--- config.mk ---
export PLATFORM = ihp-sg13g2
export DESIGN_NAME = morse_symbol_timer
export DESIGN_NICKNAME = d
export VERILOG_FILES = /design/src/rtl/morse_symbol_timer.sv
export SDC_FILE = /design/constraint.sdc
export NUM_CORES = 1
export LEC_CHECK = 0
export BUFFER_PORTS_ARGS = -buffer_cell sg13g2_buf_2
export CAP_MARGIN = 20
export CORE_UTILIZATION = 50
export CTS_CLUSTER_DIAMETER = 40
export CTS_CLUSTER_SIZE = 5
export DETAILED_ROUTE_END_ITERATION = 16
export MAX_ROUTING_LAYER = Metal4
export PLACE_DENSITY = 0.71
export SLEW_MARGIN = 20
export SYNTH_ARGS = -nofsm -noshare
export SYNTH_HDL_FRONTEND = slang
export SYNTH_SLANG_ARGS = --single-unit
--- constraint.sdc ---
create_clock -name clk -period 1.7 [get_ports clk]
set_clock_uncertainty 0.2 [all_clocks]
set_input_delay 0.425 -clock clk [delete_from_list [all_inputs] [get_ports clk]]
set_output_delay 0.425 -clock clk [all_outputs]
set_load 0.02 [all_outputs]
--- src/rtl/morse_symbol_timer.sv ---
// Morse key timer: times key presses and gaps, classifies dot/dash,
// and frames symbols into letters and words for the shift register.
module morse_symbol_timer #(
    parameter int TICK_DIV         = 50_000,
    parameter int DASH_UNITS       = 3,
    parameter int LETTER_GAP_UNITS = 3,
    parameter int WORD_GAP_UNITS   = 7,
    parameter int UNIT_W           = 4
) (
    input  logic       clk,
    input  logic       reset_n,
    input  logic       key,
    output logic       shift,
    output logic       si,
    output logic       clear,
    output logic       letter_valid,
    output logic [2:0] sym_count,
    output logic       overflow,
    output logic       word_gap
);

    localparam int PW = (TICK_DIV > 1) ? $clog2(TICK_DIV) : 1;
    localparam logic [PW-1:0]     PMAX   = PW'(TICK_DIV - 1);
    localparam logic [UNIT_W-1:0] UMAX   = '1;
    localparam logic [UNIT_W-1:0] DASH_U = UNIT_W'(DASH_UNITS);
    localparam logic [UNIT_W-1:0] LGAP_U = UNIT_W'(LETTER_GAP_UNITS);
    localparam logic [UNIT_W-1:0] WGAP_U = UNIT_W'(WORD_GAP_UNITS);
    localparam logic [2:0]        MAXSYM = 3'd5;

    typedef enum logic [1:0] {
        IDLE  = 2'd0,
        PRESS = 2'd1,
        GAP   = 2'd2,
        LGAP  = 2'd3
    } state_t;

    state_t state, state_nx;

    logic key_m, key_s, key_d;
    logic rise, fall, key_edge;
    logic [PW-1:0] presc;
    logic [UNIT_W-1:0] units;
    logic tick;
    logic shift_nx, lv_nx, wg_nx, ovf_set;

    // key_m/key_s form the synchroniser; key_d holds the previous key_s
    always_ff @(posedge clk or negedge reset_n) begin
        if (!reset_n) begin
            key_m <= 1'b0;
            key_s <= 1'b0;
            key_d <= 1'b0;
        end else begin
            key_m <= key;
            key_s <= key_m;
            key_d <= key_s;
        end
    end

    assign rise     = key_s & ~key_d;
    assign fall     = ~key_s & key_d;
    assign key_edge = rise | fall;
    assign tick     = (presc == PMAX);

    always_ff @(posedge clk or negedge reset_n) begin
        if (!reset_n) begin
            presc <= '0;
            units <= '0;
        end else if (key_edge) begin
            presc <= '0;
            units <= '0;
        end else if (tick) begin
            presc <= '0;
            if (units != UMAX)
                units <= units + 1'b1;
        end else begin
            presc <= presc + 1'b1;
        end
    end

    always_ff @(posedge clk or negedge reset_n) begin
        if (!reset_n)
            state <= IDLE;
        else
            state <= state_nx;
    end

    always_comb begin
        state_nx = state;
        shift_nx = 1'b0;
        lv_nx    = 1'b0;
        wg_nx    = 1'b0;
        ovf_set  = 1'b0;
        unique case (state)
            IDLE: begin
                if (rise)
                    state_nx = PRESS;
            end
            PRESS: begin
                if (fall) begin
                    state_nx = GAP;
                    if (sym_count < MAXSYM)
                        shift_nx = 1'b1;
                    else
                        ovf_set = 1'b1;
                end
            end
            GAP: begin
                // a press landing on the threshold still closes the letter
                if (units == LGAP_U) begin
                    if (sym_count != 3'd0) begin
                        lv_nx    = 1'b1;
                        state_nx = rise ? PRESS : LGAP;
                    end else begin
                        state_nx = rise ? PRESS : IDLE;
                    end
                end else if (rise) begin
                    state_nx = PRESS;
                end
            end
            LGAP: begin
                if (rise) begin
                    state_nx = PRESS;
                end else if (units == WGAP_U) begin
                    wg_nx    = 1'b1;
                    state_nx = IDLE;
                end
            end
            default: state_nx = IDLE;
        endcase
    end

    always_ff @(posedge clk or negedge reset_n) begin
        if (!reset_n) begin
            shift        <= 1'b0;
            si           <= 1'b0;
            letter_valid <= 1'b0;
            word_gap     <= 1'b0;
            clear        <= 1'b0;
            sym_count    <= 3'd0;
            overflow     <= 1'b0;
        end else begin
            shift        <= shift_nx;
            si           <= shift_nx & (units >= DASH_U);
            letter_valid <= lv_nx;
            word_gap     <= wg_nx;
            clear        <= letter_valid;
            if (letter_valid) begin
                sym_count <= shift_nx ? 3'd1 : 3'd0;
                overflow  <= ovf_set;
            end else begin
                if (shift_nx)
                    sym_count <= sym_count + 3'd1;
                if (ovf_set)
                    overflow <= 1'b1;
            end
        end
    end

endmodule

==> After elaboration in Yosys (flattened, before gate mapping) <==
Cells that the tools add are included.
{ "word_totals": {"regBits": 34, "out_inout_bits": 9, "inputBits": 3, "word_cells": 72} }
{ "op_classes": {"addsub": 3, "n_bitwise": 6, "mux": 31, "n_eq_ne": 9, "order_cmp": 2, "reduce_logical": 8} }
{ "ops": {"columns": ["cell", "n"], "rows": [
  ["16-bit 2-to-1 mux", 2],
  ["16-bit by 1-bit adder with 16-bit output, second input constant", 1],
  ["16-bit == test, second input constant", 1],
  ["1-bit 2-to-1 mux", 16],
  ["2-bit 2-to-1 mux", 7],
  ["4-bit 2-to-1 mux", 3],
  ["2-bit one-hot mux with 4 select lines", 1],
  ["2-bit nonzero test", 4],
  ["3-bit 2-to-1 mux", 2],
  ["4-bit by 1-bit adder with 4-bit output, second input constant", 1],
  ["2-bit == test, second input constant", 2],
  ["4-bit by 2-bit == test with 1-bit output, second input constant", 1],
  ["4-bit by 3-bit == test with 1-bit output, second input constant", 1],
  ["4-bit by 2-bit greater-or-equal comparator with 1-bit output, second input constant", 1],
  ["4-bit inequality test, second input constant", 1],
  ["2-bit AND reduction", 2],
  ["3-bit by 1-bit adder with 3-bit output, second input constant", 1],
  ["1-bit bitwise AND", 3],
  ["3-bit < comparator, second input constant", 1],
  ["3-bit inequality test, second input constant", 1],
  ["3-bit nonzero test", 1],
  ["2-bit by 1-bit == test with 1-bit output, second input constant", 1],
  ["2-bit zero test", 1],
  ["2-bit inequality test, second input constant", 1],
  ["2 further kinds", 3]
]} }

==> Depth between registers and ports, before layout <==
Gate-level depths: netlist of the first run.
{ "depth": {"ltp_word": 6, "ltp_mapped": 4, "depth_no_buf": 4} }

==> Least setup slack after synthesis of the first run <==
Ideal clock, no wire load.
{ "synth_timing": {"path_kind": "reg-to-reg", "startpoint": "register presc[1]", "endpoint": "register units[2]", "period_less_slack_ns": 1.297, "t_arrival_ns": 0.950, "setup_time_ns": 0.147, "path_stages_with_launch": 5, "t_required_ns": 1.353, "n_path_buf": 0, "path_slack_ns": 0.403, "path_cell_list": "dfrbpq_1 -> and4_2 -> nand4_1 -> nor4_2 -> a221oi_1"} }
{ "synth_via": {"elab_chain_len": 3} }
{ "synth_lines": {"columns": ["item", "line_no", "text"], "rows": [
  ["start: declaration", "41", "logic [PW-1:0] presc;"],
  ["start signal: assignment", "76", "presc <= presc + 1'b1;"],
  ["16-bit == test", "62", "assign tick = (presc == PMAX);"],
  ["2-bit nonzero test (no line)", null, null],
  ["2-bit AND reduction (no line)", null, null],
  ["end signal: assignment", "74", "units <= units + 1'b1;"],
  ["end: declaration", "42", "logic [UNIT_W-1:0] units;"]
]} }
Every way passes these cells.
A chain may end at the register's enable or synchronous reset.

==> Worst setup path after layout of the first run <==
Same ends and word-level chain as after synthesis.

==> reports/metrics.yaml, run 1 <==
die:
  die_h_um: 111
  die_w_um: 111
  coreArea_um2: 5410
  num_rows: 19
  die_area_um2: 12300
  initial_core_util_pct: 53.0
  taps: 0
  pin_count: 12
place:
  io_buffers: 11
  pre_cts_slack_ns: 0.247
  gp_congestion: 0.556
  placed_area_um2: 3010
  dpl.hpwl_mm: 3.20
yosys:
  ys_seq_area_share_pct: 58.1
  yosys.area.top_type: "dfrbpq_1"
  yosys-top-cells-area: "dfrbpq_1 58%, xnor2_1 6.1%, nor2_1 4.6%"
  syn_avg_cell_area_um2: 18.3
  yosysWarningCount: 1
  syn-num-nets: 160
  synthCells: 157
  syn_area_um2: 2870
  ys_ff_latch: 34
  ys_types: 23
  synth_top_area_share_pct: 58.1
clock_tree:
  cts-root-buf: "buf_4"
  cts-resized-gates: 0
  clock_tree.buffer_depth: 2
  clock-sinks: 34
  cts_setup_buffers: 0
  clk_latency_ns: 0.22
  cts_buffers: 9
  htreeDepth: 3
  clk_pin_slew_worst_paths_ns: 0.04
  cts_tree: "built"
  cts_hold_buf: 0
setup_path:
  required_ns: 1.57
  critPathLaunchType: "flop"
  crit_path_end_kind: "flop"
  crit_arrival_ns: 1.35
  crit_path_max_fanout: 8
  critPathKind: "flop to flop"
pwr:
  leakage_nw: 151
  power.density_nw_per_um2: 563
  vdd_drop_max_uv: 5280
routing:
  metal4_length_um: 66
  drt_iter0_drc: 51
  wl_per_cell_um: 22.4
  drc_errors: 0
  metal3_wirelength_mm: 1.90
  firstDrtPassIters: 4
  wl_metal2_mm: 2.27
  drt-total-wl_mm: 4.23
  via_count: 1209
  ant_nets: 0
  viasPerCell: 6.40
grt:
  grt_usage_pct: 7.28
  grtUsagemetal4_pct: 0.0393
  metal3_usage_pct: 7.98
  grt_antenna_before_repair: 0
  grt_pass1_vias: 1209
  grt_pass1_wl_mm: 6.97
  metal2_usage_pct: 13.6
  busiest_layer: "Metal2"
  grt_max_degree: 9
  grt_overflow: 0
timing:
  finalSetupViolations: 0
  finalSetupTns_ns: 0
  tightest_slew_ns: 0.418
  report.final.slew_viol_count: 0
  drv_fanout: 0
  slew_headroom_pct: 83.3
  min_period_ns: 1.49
  grt_setup_unrepaired: "no"
  max_freq_mhz: 673
  min_period_over_period_pct: 87.4
  finalWorstSetupSlack_ns: 0.214
  hold_viol: 0
final_layout:
  seq_area_um2: 1670
  final_area_um2: 3170
  multi_input_area_um2: 1120
  layout-drive-gt1-share_pct: 12.2
  fill_cells: 295
  final_common_cell: "dfrbpq_1"
  area_growth_syn_to_layout_pct: 10.7
  final_cell_mix: "34 x dfrbpq_1, 18 x inv_1, 18 x nor2_1"
  nets: 188
  antennaDiodeCount: 0
  final_util_pct: 58.6
min_path:
  hold_class: "flop to flop"
run:
  cap_violations: 0
status:
  status: "finished clean"
## layout make-up
| type | count | area share (%) |
|---|---|---|
| inverter | 12 | 2.06 |
| clock buffer | 9 | 4.12 |
| sequential | 34 | 52.5 |
| timing repair buffer | 19 | 4.97 |
| multi-input combinational | 109 | 35.3 |
| clock inverter | 6 | 1.03 |
## cells by family after synthesis
group / Yosys count / share of synthesized area (%)
buffers and inverters: 14 / 2.78
flip-flops: 34 / 58.1
AO/OA/AOI/OAI: 12 / 4.30
AND/OR/NAND/NOR: 80 / 26.2
XOR/XNOR: 17 / 8.61
## sequential cells by signal, summed over array words and instances (netlist names), 2 cells and up
register   cells
sym_count      3
state          2
presc         16
units          4
## synthesized netlist by cell type (all sizes together)
master	number
inv	12
dfrbpq	34
or3	1
nor3	11
nor2b	1
or2	2
a21oi	5
nand3	9
nand3b	1
buf	2
nand4	8
nand2b	6
a221oi	2
and4	2
nor4	11
nor2	18
a21o	1
xnor2	12
o21ai	4
xor2	5
nand2	10
## power by group
group          internal [mW]  switching, mW  total, mW
Clock                  0.204          0.180      0.384
Combinational         0.0691          0.103      0.172
Sequential              1.18         0.0525       1.23
## path summary, 6_finish.rpt
kind                       cells past startpoint  slack [ns]                from              endpoint
min reg2reg                                    0       0.006     key_m$_DFF_PN0_       key_s$_DFF_PN0_
max in group asynchronous                      3        0.69             reset_n       shift$_DFF_PN0_
min in group asynchronous                      1        0.24             reset_n    presc[7]$_DFF_PN0_
min                                            0       0.006     key_m$_DFF_PN0_       key_s$_DFF_PN0_
max                                            4        0.21  presc[1]$_DFF_PN0_  units[2]$_DFFE_PN0P_
max reg2reg                                    4        0.21  presc[1]$_DFF_PN0_  units[2]$_DFFE_PN0P_
## critical path, stage by stage, from the launching register on
cell and delay, ns:
dfrbpq_1 0.24, and4_2 0.24, nand4_1 0.15, nor4_2 0.34, a221oi_1 0.17
## per-layer routing
metal   share of wire [%]  vias up
Metal4                1.6        0
Metal5                  0        -
Metal2                 54      559
Metal3                 45       15
Metal1                  -      635
## per-stage QoR
| stage | hold slack, ns | instances | total power, mW |
|---|---|---|---|
| after floorplan | -0.0164 | 157 | 1.33 |
| after global placement | -0.00883 | 174 | 1.40 |
| after detailed placement | -0.0137 | 174 | 1.41 |
| after CTS | 0.00328 | 189 | 1.80 |
| after global routing | 0.00856 | 189 | 1.85 |
| final | 0.00588 | 189 | 1.79 |
(Power assumes the default switching activity.)
==> run 2: changes to the inputs <==
Settings changed: REMOVE_ABC_BUFFERS set to 1.
==> run 2 against run 1 <==
  * Sequential share of layout area shrank 0.15 points
  * Final area grew 0.29%
  * Utilization grew 0.17 points
  * Clock power grew 2%
  * Critical path depth is the same
  * Combinational power is essentially flat
  * Register-to-register slack lost 0.05 ns
  * Maximum frequency shrank 3.0%
  * Die area is the same
  * Critical path type unchanged
  * Critical endpoint unchanged
  * Largest cell class unchanged
  * Highest routed layer unchanged
==> reports/metrics.yaml, run 2 (synthesized netlist as in run 1, its figures left out) <==
setup_path:
  cp-startpoint: "presc[1]$_DFF_PN0_"
  critPathKind: "flop to flop"
  crit_arrival_ns: 1.40  # +0.05 ns
  crit_path_end: "units[2]$_DFFE_PN0P_"
  crit_path_max_fanout: 8  # unchanged
  timing.rr.start: "presc[1]$_DFF_PN0_"
  r2r_slack_ns: 0.17  # -0.05 ns
  reg2reg_depth: 4  # unchanged
  critPathLaunchType: "flop"
  crit_path_end_kind: "flop"
  reg2reg_to: "units[2]$_DFFE_PN0P_"
  required_ns: 1.57  # about the same
timing:
  slew_headroom_pct: 84.6  # +1.2 points
  report.final.slew_viol_count: 0  # unchanged
  drv_fanout: 0  # unchanged
  tightest_slew_ns: 0.387  # -0.0313 ns
  max_freq_mhz: 653  # -3.0%
  hold_viol: 0  # unchanged
  min_period_over_period_pct: 90.1  # +2.7 points
  finalSetupViolations: 0  # unchanged
  grt_setup_unrepaired: "no"
  finalWorstSetupSlack_ns: 0.169  # -0.0456 ns
  min_period_ns: 1.53  # +0.0456 ns
  whs_ns: 0.0216  # +0.0157 ns
  finalSetupTns_ns: 0  # unchanged
final_layout:
  final_common_cell: "dfrbpq_1"
  antennaDiodeCount: 0  # unchanged
  largestRegisters: "presc (16), units (4), sym_count (3)"
  final_area_um2: 3180  # +0.29%
  layout.cells.non_filler: 189  # unchanged
  nets: 188  # unchanged
  largest_reg_flops: 16  # unchanged
  regMostFlops: "presc"
  final_cell_mix: "34 x dfrbpq_1, 18 x inv_1, 18 x nor2_1"
  final_util_pct: 58.8  # +0.17 points
  area_growth_syn_to_layout_pct: 11.0
  layout-drive-gt1-share_pct: 12.2  # unchanged
min_path:
  worstHoldPathCells: 0  # unchanged
  hold_class: "flop to flop"
routing:
  drt_iter0_drc: 118  # +130%
  drc_errors: 0  # unchanged
  firstDrtPassIters: 4  # unchanged
  ant_nets: 0  # unchanged
  viasPerCell: 6.41  # +0.25%
  drt-total-wl_mm: 4.42  # +4.5%
  wl_per_cell_um: 23.4  # +4.5%
  via_count: 1212  # +0.25%
clock_tree:
  clock-sinks: 34  # unchanged
  cts_buffers: 9  # unchanged
  cts-resized-gates: 0  # unchanged
  cts_hold_buf: 1  # +1
  clk_pin_slew_worst_paths_ns: 0.04  # about the same
  clock_tree.buffer_depth: 2  # unchanged
  cts_setup_buffers: 0  # unchanged
  clk_latency_ns: 0.22  # about the same
  cts_tree: "built"
  htreeDepth: 3  # unchanged
  cts-root-buf: "buf_4"
place:
  io_buffers: 11  # unchanged
  gp_congestion: 0.572  # +2.9%
  dpl.hpwl_mm: 3.23  # +1.0%
  place_inst: 173  # -0.57%
  pre_cts_slack_ns: 0.190  # -0.0572 ns
  placed_area_um2: 3000  # -0.24%
die:
  num_rows: 19  # unchanged
  die_h_um: 111  # unchanged
  initial_core_util_pct: 53.0  # unchanged
  die_area_um2: 12300  # unchanged
  pin_count: 12  # unchanged
  die_w_um: 111  # unchanged
  taps: 0  # unchanged
  coreArea_um2: 5410  # unchanged
grt:
  grt_pass1_wl_mm: 7.60  # +9.0%
  grt_max_degree: 9  # unchanged
  grt_usage_pct: 7.99  # +0.71 points
  grt_antenna_before_repair: 0  # unchanged
  grt_pass1_vias: 1230  # +1.7%
  grt_overflow: 0  # unchanged
run:
  cap_violations: 0  # unchanged
status:
  status: "finished clean"
pwr:
  p_total_mw: 1.79  # +0.44%
  swShare_pct: 19.1  # +0.31 points
  p_clk_share_pct: 21.8  # +0.3 points
  p_comb_share_pct: 9.7  # about the same
  power.density_nw_per_um2: 563  # +0.15%
  vdd_drop_max_uv: 2390  # -55%
  p_switching_uw: 343  # +2.1%
  leakage_nw: 155  # +2.3%
  seqPwrFrac_pct: 68.4  # -0.4 points
  cell_internal_pwr_mw: 1.45  # about the same
==> run 2: cell count changes in the layout (fill, tap and decap cells not counted), sizes merged <==
cell and delta:
buf -1, dlygate4sd3 +1
==> run 2: power by group through the flow <==
stage / logic (mW) / registers (mW) / clock network [mW]
5_1_grt: 0.193 / 1.23 / 0.444
6_report: 0.174 / 1.23 / 0.392
3_5_place_dp: 0.173 / 1.24 / 0
2_1_floorplan: 0.0741 / 1.26 / 0
3_3_place_gp: 0.169 / 1.23 / 0
4_1_cts: 0.176 / 1.23 / 0.403
==> run 2: area by class of cell <==
type                            count  area (um^2)
Fill cell                         276         2230
Sequential cell                    34         1670
Multi-Input combinational cell    109         1120
Timing Repair Buffer               19          167
Clock buffer                        9          131
Inverter                           12         65.3
Clock inverter                      6         32.7
==> run 2: how the worst min path moves through the flow <==
stage	from	endpoint	slack [ns]
3_3_place_gp	key_m$_DFF_PN0_	key_s$_DFF_PN0_	-0.02
3_5_place_dp	key_m$_DFF_PN0_	key_s$_DFF_PN0_	-0.02
2_1_floorplan	key_m$_DFF_PN0_	key_s$_DFF_PN0_	-0.02
6_report	key_s$_DFF_PN0_	key_d$_DFF_PN0_	0.02
4_1_cts	key_s$_DFF_PN0_	key_d$_DFF_PN0_	0.02
5_1_grt	key_s$_DFF_PN0_	key_d$_DFF_PN0_	0.03
==> run 2: critical path: stages, from the launching register on <==
cell and delay, ns:
dfrbpq_1 0.25, and4_2 0.25, nand4_1 0.16, nor4_2 0.36, a221oi_1 0.16
==> run 2: routing by layer <==
| layer | wire (um) | part of all wire, % | up-vias | GRT usage (%) |
|---|---|---|---|---|
| Metal5 | 0 | 0 | - | - |
| Metal4 | 157 | 3.5 | 0 | 0 |
| Metal3 | 1920 | 43 | 32 | 8.45 |
| Metal2 | 2340 | 53 | 542 | 15.4 |
| Metal1 | - | - | 638 | - |
==> run 3: changes to the inputs <==
Settings changed: GPL_ROUTABILITY_DRIVEN set to 0.
Clock period 1.7 ns to 1.9 ns, I/O delays scaled along.
==> run 3 against run 2 <==
  * Worst hold slack better by 0.0013 ns
  * Maximum frequency down 0.18%
  * Total power down 10%
  * Setup slack better by 0.20 ns
  * Final area about the same
  * Utilization about the same
  * Sequential share of layout area about the same
  * Sequential cell count unchanged
  * Critical path type unchanged
  * Largest cell class unchanged
==> reports/metrics.yaml, run 3 (synthesized netlist as in run 1, its figures left out) <==
status:
  status: "finished clean"
run:
  cap_violations: 0  # unchanged
die:
  die_w_um: 111  # unchanged
  coreArea_um2: 5410  # unchanged
  taps: 0  # unchanged
  num_rows: 19  # unchanged
  initial_core_util_pct: 53.0  # unchanged
  pin_count: 12  # unchanged
  die_area_um2: 12300  # unchanged
  die_h_um: 111  # unchanged
setup_path:
  crit_path_end_kind: "flop"
  critPathLaunchType: "flop"
  crit_arrival_ns: 1.40  # about the same
  required_ns: 1.77  # +0.20 ns
  r2r_slack_ns: 0.37  # +0.20 ns
  critPathMaxStageDelay_ns: 0.28  # -0.08 ns
  critPathKind: "flop to flop"
  crit_path_max_fanout: 7  # -1
  worstPathCellList: "nand4_1, nor4_2, nand3_1, a221oi_1"
  crit_path_top_delay_cell: "nand4_1"
grt:
  grt_overflow: 0  # unchanged
  grt_antenna_before_repair: 0  # unchanged
  grt_max_degree: 9  # unchanged
  grt_pass1_wl_mm: 7.96  # +4.8%
  grt_pass1_vias: 1327  # +7.9%
  grt_usage_pct: 8.26  # +0.27 points
timing:
  finalWorstSetupSlack_ns: 0.366  # +0.197 ns
  report.final.slew_viol_count: 0  # unchanged
  grt_setup_unrepaired: "no"
  hold_viol: 0  # unchanged
  min_period_ns: 1.53  # +0.00283 ns
  finalSetupTns_ns: 0  # unchanged
  tightest_slew_ns: 0.400  # +0.0137 ns
  finalSetupViolations: 0  # unchanged
  slew_headroom_pct: 84.0  # -0.54 points
  max_freq_mhz: 652  # -0.18%
  drv_fanout: 0  # unchanged
  min_period_over_period_pct: 80.7  # -9.3 points
routing:
  drt_iter0_drc: 62  # -47%
  drt-total-wl_mm: 4.71  # +6.4%
  via_count: 1256  # +3.6%
  viasPerCell: 6.65  # +3.6%
  firstDrtPassIters: 4  # unchanged
  ant_nets: 0  # unchanged
  drc_errors: 0  # unchanged
  wl_per_cell_um: 24.9  # +6.4%
final_layout:
  final_common_cell: "dfrbpq_1"
  seq_area_um2: 1670  # unchanged
  nets: 188  # unchanged
  layout-drive-gt1-share_pct: 12.7  # +0.53 points
  fill_cells: 275  # -0.36%
  regMostFlops: "presc"
  final_util_pct: 58.8  # about the same
  largest_reg_flops: 16  # unchanged
  area_growth_syn_to_layout_pct: 11.1  # about the same
  largestRegisters: "presc (16), units (4), sym_count (3)"
  multi_input_area_um2: 1120  # unchanged
  antennaDiodeCount: 0  # unchanged
  final_cell_mix: "34 x dfrbpq_1, 18 x inv_1, 18 x nor2_1"
place:
  io_buffers: 11  # unchanged
  pre_cts_slack_ns: 0.422  # +0.233 ns
  dpl.hpwl_mm: 3.36  # +3.8%
pwr:
  vdd_drop_max_uv: 3310  # +38%
  leakage_nw: 154  # -0.21%
  p_total_mw: 1.61  # -10%
  power.density_nw_per_um2: 507  # -10%
clock_tree:
  cts_buffers: 9  # unchanged
  clk_pin_slew_worst_paths_ns: 0.04  # about the same
  cts_setup_buffers: 0  # unchanged
  clock-sinks: 34  # unchanged
  cts_tree: "built"
  cts-root-buf: "buf_4"
  clk_latency_ns: 0.22  # about the same
  clock_tree.buffer_depth: 2  # unchanged
  cts_hold_buf: 1  # unchanged
  htreeDepth: 3  # unchanged
  cts-resized-gates: 0  # unchanged
min_path:
  hold_class: "flop to flop"
==> run 3: path summary, 6_finish.rpt <==
kind	cells past startpoint	endpoint	from
worst min-delay path	0	key_d$_DFF_PN0_	key_s$_DFF_PN0_
worst max register to register	4	units[1]$_DFFE_PN0P_	presc[0]$_DFF_PN0_
worst min register to register	0	key_d$_DFF_PN0_	key_s$_DFF_PN0_
max in group asynchronous	3	presc[5]$_DFF_PN0_	reset_n
min in group asynchronous	1	key_d$_DFF_PN0_	reset_n
worst max-delay path	4	units[1]$_DFFE_PN0P_	presc[0]$_DFF_PN0_
==> run 3: layer usage <==
layer   global-route usage (%)  wire length, um  up-vias
Metal4                   0.903              290        0
Metal3                    8.80             2000       42
Metal2                    14.9             2410      581
Metal5                       -                0        -
Metal1                       -                -      633
==> run 3: through the flow <==
| stage | hold slack, ns | instance area, um^2 | instances |
|---|---|---|---|
| after floorplan | -0.0164 | 2850 | 155 |
| after global placement | -0.0142 | 3000 | 173 |
| after detailed placement | -0.0129 | 3000 | 173 |
| after CTS | 0.0224 | 3180 | 189 |
| after global routing | 0.0359 | 3180 | 189 |
| final | 0.0229 | 3180 | 189 |
==> run 3: layout make-up <==
cell class,count,area share [%]
flip-flops and latches,34,52.3
clock buffers,9,4.10
clock inverters,6,1.03
repair buffers,19,5.30
multi-input cells,109,35.2
inverters,12,2.05
==> run 3: report_power, final <==
part	internal (mW)	total (mW)	switching, mW
sequential	1.05	1.10	0.0485
clock	0.183	0.356	0.173
combinational	0.0628	0.156	0.0934
total	1.30	1.61	0.315
==> run 3: worst max-delay path, delay by kind of cell, from the launching register on <==
family             cells  cell delay (ns)
DFF                    1             0.26
and+or+nand+nor        3             0.71
AOI/OAI and AO/OA      1             0.21
